`src/rtl/capture_sequencer.sv`:
```
`default_nettype none
// ============================================================================
// Module   : capture_sequencer
// Brief    : Single triggered-capture sequencer for the ADC sample FIFO.
//            It runs pre-trigger fill, a rolling window, threshold trigger,
//            post-trigger collection and a word-by-word SPI drain.
// Revision : 1.0  initial release
// ============================================================================
module capture_sequencer #(
  parameter int PRETRIG_DEPTH      = 10,
  parameter int THRESHOLD          = 32,
  parameter int VALID_COUNT_NEEDED = 4,
  parameter int POSTTRIG_SAMPLES   = 20
) (
  input  logic        clk,
  input  logic        rst,
  input  logic        enable,
  input  logic        sample_valid,
  input  logic [15:0] sample_data,
  input  logic        fifo_full,
  input  logic        fifo_empty,
  input  logic        spi_done,
  output logic [15:0] fifo_wdata,
  output logic        fifo_write,
  output logic        fifo_read,
  output logic        fifo_clear,
  output logic        data_avail,
  output logic        capture_done,
  output logic        overflow,
  output logic [2:0]  state_dbg
);

  localparam int c_pre_w  = $clog2(PRETRIG_DEPTH + 1);
  localparam int c_hit_w  = $clog2(VALID_COUNT_NEEDED + 1);
  localparam int c_post_w = $clog2(POSTTRIG_SAMPLES + 1);

  localparam logic [c_pre_w-1:0]  c_pre_last  = c_pre_w'(PRETRIG_DEPTH - 1);
  localparam logic [c_hit_w-1:0]  c_hit_last  = c_hit_w'(VALID_COUNT_NEEDED - 1);
  localparam logic [c_post_w-1:0] c_post_last = c_post_w'(POSTTRIG_SAMPLES - 1);
  localparam logic [16:0]         c_thresh    = 17'(THRESHOLD);

  typedef enum logic [2:0] {
    IDLE     = 3'd0,
    PREFILL  = 3'd1,
    ARMED    = 3'd2,
    POST     = 3'd3,
    SETTLE   = 3'd4,
    DRAIN    = 3'd5,
    WAIT_SPI = 3'd6
  } state_t;

  state_t                r_state;
  logic [c_pre_w-1:0]    r_pre_cnt;
  logic [c_hit_w-1:0]    r_hit_cnt;
  logic [c_post_w-1:0]   r_post_cnt;
  logic [15:0]           w_mag;
  logic                  w_qual;

  // Most-negative code has no positive twin, so it saturates to full scale.
  always_comb begin
    w_mag = sample_data;
    if (sample_data[15]) begin
      w_mag = (sample_data == 16'h8000) ? 16'h7fff : (~sample_data + 16'd1);
    end
  end

  assign w_qual    = ({1'b0, w_mag} >= c_thresh);
  assign state_dbg = r_state;

  always_ff @(posedge clk) begin
    if (rst) begin
      r_state      <= IDLE;
      r_pre_cnt    <= '0;
      r_hit_cnt    <= '0;
      r_post_cnt   <= '0;
      fifo_wdata   <= '0;
      fifo_write   <= 1'b0;
      fifo_read    <= 1'b0;
      fifo_clear   <= 1'b0;
      data_avail   <= 1'b0;
      capture_done <= 1'b0;
      overflow     <= 1'b0;
    end else begin
      fifo_write   <= 1'b0;
      fifo_read    <= 1'b0;
      fifo_clear   <= 1'b0;
      capture_done <= 1'b0;
      case (r_state)
        IDLE: begin
          data_avail <= 1'b0;
          if (enable) begin
            fifo_clear <= 1'b1;
            r_pre_cnt  <= '0;
            r_hit_cnt  <= '0;
            r_post_cnt <= '0;
            overflow   <= 1'b0;
            r_state    <= PREFILL;
          end
        end
        PREFILL: begin
          if (sample_valid) begin
            fifo_write <= 1'b1;
            fifo_wdata <= sample_data;
            r_pre_cnt  <= r_pre_cnt + 1'b1;
            if (r_pre_cnt == c_pre_last) r_state <= ARMED;
          end
          if (!enable) r_state <= IDLE;
        end
        ARMED: begin
          // Pop and push together keeps the window at a constant depth.
          if (sample_valid) begin
            fifo_read  <= 1'b1;
            fifo_write <= 1'b1;
            fifo_wdata <= sample_data;
            if (!w_qual) begin
              r_hit_cnt <= '0;
            end else if (r_hit_cnt == c_hit_last) begin
              r_hit_cnt  <= '0;
              r_post_cnt <= '0;
              r_state    <= POST;
            end else begin
              r_hit_cnt <= r_hit_cnt + 1'b1;
            end
          end
          if (!enable) r_state <= IDLE;
        end
        POST: begin
          if (sample_valid) begin
            if (fifo_full) begin
              overflow <= 1'b1;
              r_state  <= SETTLE;
            end else begin
              fifo_write <= 1'b1;
              fifo_wdata <= sample_data;
              r_post_cnt <= r_post_cnt + 1'b1;
              if (r_post_cnt == c_post_last) r_state <= SETTLE;
            end
          end
        end
        SETTLE: begin
          data_avail <= 1'b1;
          r_state    <= DRAIN;
        end
        DRAIN: begin
          if (fifo_empty) begin
            capture_done <= 1'b1;
            data_avail   <= 1'b0;
            r_state      <= IDLE;
          end else begin
            fifo_read <= 1'b1;
            r_state   <= WAIT_SPI;
          end
        end
        WAIT_SPI: begin
          if (spi_done) r_state <= DRAIN;
        end
        default: begin
          data_avail <= 1'b0;
          r_state    <= IDLE;
        end
      endcase
    end
  end

endmodule
`default_nettype wire

```
`config.mk`:
```
export PLATFORM = ihp-sg13g2
export DESIGN_NAME = capture_sequencer
export DESIGN_NICKNAME = d
export VERILOG_FILES = /design/src/rtl/capture_sequencer.sv
export SDC_FILE = /design/constraint.sdc
export NUM_CORES = 1
export LEC_CHECK = 0
export BUFFER_PORTS_ARGS = -buffer_cell sg13g2_buf_2
export CAP_MARGIN = 20
export CORE_ASPECT_RATIO = 1.5
export CORE_UTILIZATION = 45
export CTS_BUF_LIST = sg13g2_buf_4
export CTS_CLUSTER_DIAMETER = 120
export CTS_CLUSTER_SIZE = 8
export DETAILED_ROUTE_END_ITERATION = 8
export PLACE_DENSITY = 0.74
export SYNTH_ARGS = -nofsm -noshare
export SYNTH_HDL_FRONTEND = slang
export SYNTH_SLANG_ARGS = --single-unit
```
`constraint.sdc`:
```
create_clock -name clk -period 2.1 [get_ports clk]
set_input_delay 0.105 -clock clk [delete_from_list [all_inputs] [get_ports clk]]
set_output_delay 0.105 -clock clk [all_outputs]
set_load 0.1 [all_outputs]
```
==> flow_summary.json, run 1 <==
{
  "status": "complete, no violations",
  "ys_types": 35,
  "die_h_um": 147.5,
  "grt_pass1_vias": 1881,
  "core_area_um2": 8156,
  "arrival_ns": 1.48,
  "antenna_left": 0,
  "synthTopCellsByArea": "dfrbpq_1, nand2_1, a21oi_1, nor3_1, o21ai_1",
  "synth_cells": 246,
  "drv_cap": 0,
  "syn2layout_area_growth_pct": 19.45,
  "dr.pass1.iters": 4,
  "power_density_nw_per_um2": 444.9,
  "cts_tree": "built",
  "fillers": 494,
  "floorplan.initialDensity_pct": 46.56,
  "grt_overflow_total": 0,
  "relSlewSlack_pct": 87.88,
  "synth_warnings": 1,
  "worst_pin_slew_ns": 0.3039,
  "hold_class": "input pin to flip-flop",
  "synth_flop_cell": "dfrbpq_1",
  "numPortBuffers": 47,
  "skew_ns": 0.009089,
  "ys_ff_latch": 37,
  "crit_path_start_kind": "flip-flop",
  "final_hold_viol_count": 0,
  "num_io_pins": 48,
  "nets": 366,
  "dp_slack_ns": 0.7657,
  "rsz0062_at_grt": "no",
  "routed-via-count": 1982,
  "clockRootBuffer": "buf_4",
  "period_share_pct": 65.20,
  "slew_viol_final": 0,
  "cts.sinks": 37,
  "end_kind": "flip-flop",
  "clk_path_buf_depth": 2,
  "synth_common_cells": "nand2_1, dfrbpq_1, a21oi_1, nor3_1, o21ai_1",
  "peakVddDrop_uv": 1966,
  "layout_setup_ws_ns": 0.7307,
  "drt_iter0_drc": 170,
  "antenna_found_initial": 0,
  "viasPerCell": 5.762,
  "final.setup.tns_ns": 0,
  "dpl.hpwl_mm": 6.103,
  "power.leakage_nw": 236.1,
  "grt_usage_pct": 6.900,
  "fin_crit_ns": 1.369,
  "synth_most_common_cell": "nand2_1",
  "seqCellArea_um2": 1813,
  "post_drt_wl_per_cell_um": 22.01,
  "yosysTopAreaCellShare_pct": 47.73,
  "rows": 29,
  "dieArea_um2": 16230,
  "tap_cells": 0,
  "hold_ws_ns": 0.05375,
  "drive_gt1_share_pct": 17.73,
  "ctsHoldBuffers": 0,
  "worstSetupPathType": "flip-flop to flip-flop",
  "cts_resized": 0,
  "path_clk_slew_ns": 0.04,
  "numCtsBuffers": 9,
  "place_congestion": 0.5156,
  "antenna_cells": 0,
  "synth_area_um2": 3798,
  "h-tree-depth": 3,
  "grt_max_degree": 9,
  "yosysSeqAreaShare_pct": 47.73,
  "avgSynthCellArea_um2": 15.44,
  "cp_max_fo": 8,
  "drv_fanout": 0,
  "grt_pass1_wl_mm": 11.97,
  "multi_input_area_um2": 1713,
  "required_ns": 2.21,
  "fp.dieW_um": 110.0,
  "drc": 0,
  "clock_latency_ns": 0.23,
  "synth_top_area_cell": "dfrbpq_1",
  "wl_mm": 7.571,
  "max_freq_ghz": 0.7303,
  "post-cts-setup-buffer-count": 0,
  "setup_viol": 0
}
==> worst paths after layout <==
path                             start                          to  cells after the start  slack [ns]
min reg2reg  r_hit_cnt[2]$_SDFFE_PP0P_   r_hit_cnt[2]$_SDFFE_PP0P_                      2        0.29
max reg2reg  state_dbg[0]$_SDFFE_PP0P_   state_dbg[0]$_SDFFE_PP0P_                      6        0.73
max          state_dbg[0]$_SDFFE_PP0P_   state_dbg[0]$_SDFFE_PP0P_                      6        0.73
min                     sample_data[2]  fifo_wdata[2]$_SDFFE_PP0P_                      3        0.05
==> metal layers <==
metal | global-route usage (%) | wire length [µm]
Metal2 | 19.69 | 4262
Metal3 | 9.358 | 3092
Metal4 | 0 | 213
Metal5 | 0 | 2
==> registers in the layout (all words and copies together) (netlist names) <==
name          count
fifo_write        1
fifo_read         1
fifo_clear        1
data_avail        1
overflow          1
capture_done      1
fifo_wdata       16
r_pre_cnt         4
r_post_cnt        5
r_hit_cnt         3
state_dbg         3
==> through the flow <==
step	total power, mW	cell area, µm²	util, %	instances
CTS	2.028	4536	55.62	344
global placement	1.697	4389	53.82	332
finish	2.018	4536	55.62	344
floorplan	1.612	4059	-	282
global route	2.110	4536	55.62	344
detailed placement	1.700	4389	53.82	332
==> final cells by class <==
cell class	instances	share of cell area [%]
Multi-Input combinational cell	185	37.76
Clock inverter	3	0.3600
Inverter	11	1.320
Sequential cell	37	39.96
Clock buffer	9	2.880
Timing Repair Buffer	62	11.80
Tie cell	37	5.920
==> logic make-up after synthesis <==
| kind of cell | count (synthesis) | synth area share (%) |
|---|---|---|
| DFF | 37 | 47.73 |
| xor gates and xnor gates | 3 | 1.147 |
| muxes | 2 | 0.9556 |
| other | 1 | 0.1911 |
| AOI/OAI and AO/OA | 46 | 11.65 |
| buffers and inverters | 23 | 6.976 |
| and+or+nand+nor | 134 | 31.34 |
==> worst max-delay path: stages, from the launching register on <==
cell	delay, ns
dfrbpq_1	0.22
buf_1	0.14
nor2_1	0.21
nand2_1	0.16
nor4_1	0.18
or4_2	0.17
mux2_1	0.17
==> cells in the final DEF (no fill, tap or decap), drive strengths merged, types with 10 or more instances in the layout <==
master,count
buf,71
nor4,10
inv,14
nand3,10
nor3,17
a21oi,22
tiehi,37
o21ai,15
nor2b,11
nand2,48
dfrbpq,37
nor2,13
==> report_power, final <==
group | switching (mW) | internal, mW
Combinational | 0.450 | 0.157
Clock | 0.167 | 0.161
Sequential | 0.0297 | 1.05
Note: power is estimated with default switching activity, not from simulation.
==> run 2: changes to the inputs <==
--- a/config.mk
+++ b/config.mk
@@ -13,7 +13,7 @@
 export CTS_CLUSTER_DIAMETER = 120
 export CTS_CLUSTER_SIZE = 8
 export DETAILED_ROUTE_END_ITERATION = 8
-export PLACE_DENSITY = 0.74
+export PLACE_DENSITY = 0.77
 export SYNTH_ARGS = -nofsm -noshare
 export SYNTH_HDL_FRONTEND = slang
 export SYNTH_SLANG_ARGS = --single-unit
==> constraint.sdc (replaced) <==
create_clock -name clk -period 1.1 [get_ports clk]
set_input_delay 0.055 -clock clk [delete_from_list [all_inputs] [get_ports clk]]
set_output_delay 0.055 -clock clk [all_outputs]
set_load 0.1 [all_outputs]
==> flow_summary.json, run 2 (same netlist as run 1, synthesis figures left out) <==
{
  "status": "finished, violations left",
  "violations": "negative setup slack",
  "rsz0062_at_grt": "yes",
  "hold_ws_ns": 0.01153,
  "dr.pass1.iters": 4,
  "grt_pass1_wl_mm": 12.61,
  "cp_max_fo": 7,
  "cts.sinks": 37,
  "dp_slack_ns": -0.02197,
  "fp.dieW_um": 110.0,
  "tap_cells": 0,
  "clock_latency_ns": 0.23,
  "power_mw": 4.053,
  "post_drt_wl_per_cell_um": 21.18,
  "peakVddDrop_uv": 6727,
  "drv_fanout": 0,
  "power.leakage_nw": 220.8,
  "setup_viol": 3,
  "placed_area_um2": 4619,
  "final_hold_viol_count": 0,
  "die_h_um": 147.5,
  "grt_overflow_total": 0,
  "rows": 29,
  "drc": 0,
  "hold_class": "input pin to flip-flop",
  "fillers": 460,
  "worst_pin_slew_ns": 0.2918,
  "grt_usage_pct": 7.092,
  "clockRootBuffer": "buf_4",
  "grt_max_degree": 9,
  "grt_pass1_vias": 2016,
  "finalInstanceArea_um2": 4961,
  "end_kind": "flip-flop",
  "r2r_setup_slack_ns": -0.01,
  "numCtsBuffers": 9,
  "num_io_pins": 48,
  "routed-via-count": 2112,
  "final.setup.tns_ns": -0.02480,
  "wl_mm": 8.048,
  "arrival_ns": 1.23,
  "antenna_left": 0,
  "clk_path_buf_depth": 2,
  "floorplan.initialDensity_pct": 46.56,
  "dpl.hpwl_mm": 6.288,
  "power_density_nw_per_um2": 817.1,
  "top_regs": "fifo_wdata x16, r_post_cnt x5, r_pre_cnt x4",
  "slew_viol_final": 0,
  "viasPerCell": 5.558,
  "dieArea_um2": 16230,
  "relSlewSlack_pct": 88.36,
  "fin_cells": 380,
  "drive_gt1_share_pct": 21.84,
  "antenna_found_initial": 0,
  "place_congestion": 0.5055,
  "max_freq_ghz": 0.8981,
  "required_ns": 1.22,
  "worstSetupPathType": "flip-flop to flip-flop",
  "crit_path_start_kind": "flip-flop",
  "cts_tree": "built",
  "layout_setup_ws_ns": -0.01343,
  "core_area_um2": 8156,
  "antenna_cells": 0,
  "skew_ns": 0.007458,
  "numPortBuffers": 47,
  "post-route-util_pct": 60.82,
  "layout_common_cells": "buf_2, nand2_1, tiehi",
  "syn2layout_area_growth_pct": 30.63,
  "drv_cap": 0,
  "fin_crit_ns": 1.113,
  "seqCellArea_um2": 1818,
  "period_share_pct": 101.2,
  "largest_reg_flops": 16,
  "nets": 398,
  "dp.cells": 354,
  "h-tree-depth": 3,
  "drt_iter0_drc": 201,
  "multi_input_area_um2": 1758,
  "largest-register": "fifo_wdata",
  "final_common_cell": "buf_2",
  "path_clk_slew_ns": 0.05
}
run 2: changes by cell type in the layout (fill, tap and decap cells not counted), moves of 2 or more:
cell | before | now
buf_1 | 15 | 29
buf_2 | 47 | 56
dlygate4sd3_1 | 0 | 6
inv_1 | 14 | 18
buf_8 | 0 | 3
dfrbpq_1 | 37 | 34
dfrbpq_2 | 0 | 3
nor3_1 | 17 | 15
nor3_2 | 0 | 2
nor4_1 | 8 | 6
nor4_2 | 2 | 4
run 2: worst max-delay path: stages, from the launching register on:
cell and delay, ns:
dfrbpq_2 0.22, buf_2 0.11, nand2b_1 0.06, a21o_1 0.09
a21oi_1 0.08, or4_2 0.29, mux2_1 0.14
run 2: power breakdown:
part | switching [mW] | internal (mW)
sequential | 0.0593 | 2.01
clock | 0.347 | 0.319
combinational | 0.897 | 0.416
run 2: final cells by class:
cell class,instances,share of cell area [%]
Timing Repair Buffer,94,17.89
Clock buffer,9,2.634
Inverter,11,1.207
Sequential cell,37,36.65
Tie cell,37,5.413
Clock inverter,7,0.7681
Multi-Input combinational cell,185,35.44
run 2: worst paths after layout:
kind / end / start / cells past startpoint
worst max-delay path: state_dbg[0]$_SDFFE_PP0P_ / state_dbg[1]$_SDFFE_PP0P_ / 6
worst min-delay path: fifo_wdata[11]$_SDFFE_PP0P_ / sample_data[11] / 3
worst max register to register: state_dbg[0]$_SDFFE_PP0P_ / state_dbg[1]$_SDFFE_PP0P_ / 6
worst min register to register: r_hit_cnt[2]$_SDFFE_PP0P_ / r_hit_cnt[2]$_SDFFE_PP0P_ / 2
run 2: routing by layer:
| metal | routed length (µm) | global-route usage [%] | vias up | share of wire [%] |
|---|---|---|---|---|
| Metal3 | 3224 | 9.247 | 72 | 40 |
| Metal4 | 434 | 0 | 0 | 5.4 |
| Metal1 | - | - | 1106 | - |
| Metal2 | 4390 | 20.74 | 934 | 55 |
| Metal5 | 0 | 0 | - | 0 |
run 2: timing repair:
| action | CTS | global route |
|---|---|---|
| resized for setup | 2 | 8 |
| pin swaps | 3 | 4 |
| endpoints found under the setup margin | 16 | 25 |
| setup buffers | 0 | 4 |
| hold buffers | 3 | 3 |
| endpoints found under the hold margin | 3 | 3 |
==> run 3: changes to the inputs <==
--- a/config.mk
+++ b/config.mk
@@ -14,6 +14,7 @@
 export CTS_CLUSTER_SIZE = 8
 export DETAILED_ROUTE_END_ITERATION = 8
 export PLACE_DENSITY = 0.77
+export SETUP_SLACK_MARGIN = 0.05
 export SYNTH_ARGS = -nofsm -noshare
 export SYNTH_HDL_FRONTEND = slang
 export SYNTH_SLANG_ARGS = --single-unit
==> flow_summary.json, run 3 (same netlist as run 1, synthesis figures left out) <==
{
  "path_clk_slew_ns": 0.04,
  "rsz0062_at_grt": "yes",
  "numPortBuffers": 47,
  "antenna_found_initial": 0,
  "core_area_um2": 8156,
  "clockPowerShare_pct": 15.2,
  "grt_pass1_wl_mm": 12.33,
  "hp-start": "sample_data[4]",
  "drv_fanout": 0,
  "layout_common_cells": "buf_2, nand2_1, tiehi, buf_1, dfrbpq_1",
  "r2r_setup_slack_ns": -0.03,
  "antenna_left": 0,
  "largest_reg_flops": 16,
  "clock_latency_ns": 0.23,
  "drive_gt1_share_pct": 24.05,
  "fp.dieW_um": 110.0,
  "grt_usage_pct": 7.028,
  "antenna_cells": 0,
  "routed-via-count": 2212,
  "post_drt_wl_per_cell_um": 20.86,
  "violations": "negative setup slack",
  "h-tree-depth": 3,
  "crit_path_end": "state_dbg[0]$_SDFFE_PP0P_",
  "route.metal4.wl_um": 646,
  "clockRootBuffer": "buf_4",
  "rr_worst_depth": 6,
  "num_io_pins": 48,
  "p_switching_mw": 1.325,
  "rows": 29,
  "max_freq_ghz": 0.8830,
  "grt_max_degree": 9,
  "rr_startpoint": "state_dbg[1]$_SDFFE_PP0P_",
  "dp_slack_ns": 0.0002713,
  "crit_path_start_kind": "flip-flop",
  "power_density_nw_per_um2": 809.5,
  "switching_share_pct": 31.42,
  "grt_overflow_total": 0,
  "combinationalPowerShare_pct": 35.5,
  "fillers": 436,
  "slew_viol_final": 0,
  "required_ns": 1.21,
  "floorplan.initialDensity_pct": 46.56,
  "grt_pass1_vias": 2069,
  "hold_class": "input pin to flip-flop",
  "startpoint": "state_dbg[1]$_SDFFE_PP0P_",
  "final_hold_viol_count": 0,
  "relSlewSlack_pct": 90.87,
  "drc": 0,
  "peakVddDrop_uv": 7334,
  "final_common_cell": "buf_2",
  "route.metal3.wl_mm": 2.759,
  "drt_iter0_drc": 155,
  "worstSetupPathType": "flip-flop to flip-flop",
  "syn2layout_area_growth_pct": 37.17,
  "clk_path_buf_depth": 2,
  "layout_setup_ws_ns": -0.03252,
  "tap_cells": 0,
  "skew_ns": 0.006445,
  "p_seq_share_pct": 49.3,
  "cts.sinks": 37,
  "status": "finished, violations left",
  "arrival_ns": 1.24,
  "place_congestion": 0.4542,
  "numCtsBuffers": 9,
  "drv_cap": 0,
  "nets": 413,
  "cts_tree": "built",
  "fin_crit_ns": 1.133,
  "period_share_pct": 103.0,
  "dieArea_um2": 16230,
  "setup_viol": 2,
  "viasPerCell": 5.600,
  "p_int_mw": 2.891,
  "dpl.hpwl_mm": 6.069,
  "finalInstanceArea_um2": 5209,
  "wl_mm": 8.239,
  "worstReg2RegEnd": "state_dbg[0]$_SDFFE_PP0P_",
  "power.leakage_nw": 211.6,
  "worst_pin_slew_ns": 0.2289,
  "dr.pass1.iters": 4,
  "top_regs": "fifo_wdata x16, r_post_cnt x5, r_pre_cnt x4",
  "metal2_length_mm": 4.833,
  "cp_max_fo": 8,
  "die_h_um": 147.5,
  "placed_area_um2": 4605,
  "largest-register": "fifo_wdata",
  "end_kind": "flip-flop"
}
==> run 3: changes by cell type in the layout (fill, tap and decap cells not counted), moves of 3 or more <==
cell           change
dfrbpq_2           +3
dlygate4sd3_1      +5
buf_1              +8
buf_8              +4
buf_2              -3
dfrbpq_1           -3
==> run 3: per-layer routing <==
metal / part of all wire (%) / global-route usage [%]
Metal3: 33 / 8.343
Metal4: 7.8 / 0.2405
Metal5: 0 / 0
Metal2: 59 / 21.43
==> run 3: area by class of cell <==
| class | instances | area, µm² | share of cell area, % |
|---|---|---|---|
| clock inverter | 7 | 38.10 | 0.7315 |
| clock buffer | 9 | 130.6 | 2.508 |
| inverter | 11 | 61.69 | 1.184 |
| tie | 37 | 268.5 | 5.155 |
| multi-input combinational | 185 | 1778 | 34.13 |
| sequential | 37 | 1823 | 35.01 |
| timing repair buffer | 109 | 1109 | 21.28 |
==> run 3: per-stage QoR <==
| step | setup TNS (ns) | cells | hold WS (ns) | total power [mW] | utilization, % |
|---|---|---|---|---|---|
| 6_report | -0.05169 | 395 | 0.01238 | 4.217 | 63.87 |
| 3_5_place_dp | 0 | 352 | 0.2420 | 3.365 | 56.46 |
| 2_1_floorplan | -1.694 | 282 | 0.1541 | 3.100 | - |
| 4_1_cts | -0.005021 | 378 | 0.0001835 | 4.048 | 60.09 |
| 3_3_place_gp | 0 | 352 | 0.2425 | 3.341 | 56.46 |
| 5_1_grt | -0.2620 | 395 | 0.004185 | 4.405 | 63.87 |
==> run 3: power by group through the flow <==
stage | Combinational, mW | Sequential (mW) | Clock (mW)
after floorplan | 0.571 | 2.53 | 0
after global placement | 1.25 | 2.09 | 0
after detailed placement | 1.27 | 2.10 | 0
after CTS | 1.31 | 2.07 | 0.660
after global routing | 1.59 | 2.09 | 0.725
final | 1.50 | 2.08 | 0.640
==> run 3: worst min path at each step <==
stage / end / slack [ns] / cells past startpoint
after global routing: fifo_wdata[11]$_SDFFE_PP0P_ / 0.004 / 3
final: fifo_wdata[4]$_SDFFE_PP0P_ / 0.01 / 3
after CTS: fifo_wdata[2]$_SDFFE_PP0P_ / 0.0002 / 3
after detailed placement: fifo_wdata[6]$_SDFFE_PP0P_ / 0.24 / 3
after global placement: fifo_wdata[10]$_SDFFE_PP0P_ / 0.24 / 3
after floorplan: capture_done$_SDFF_PP0_ / 0.15 / 1
==> run 3: worst max-delay path, cell delays in order (launching register included) <==
cell      delay, ns
dfrbpq_2       0.22
buf_8          0.09
nor2b_1        0.08
a221oi_1       0.15
o21ai_1        0.07
or4_2          0.26
mux2_1         0.15
==> run 3: timing repair <==
| action | CTS | global route |
|---|---|---|
| pin swaps | 5 | 18 |
| gates resized for setup | 3 | 24 |
| setup endpoints to repair | 23 | 30 |
| hold buffers | 5 | 6 |
| endpoints found under the hold margin | 5 | 6 |
| setup buffers | 5 | 12 |
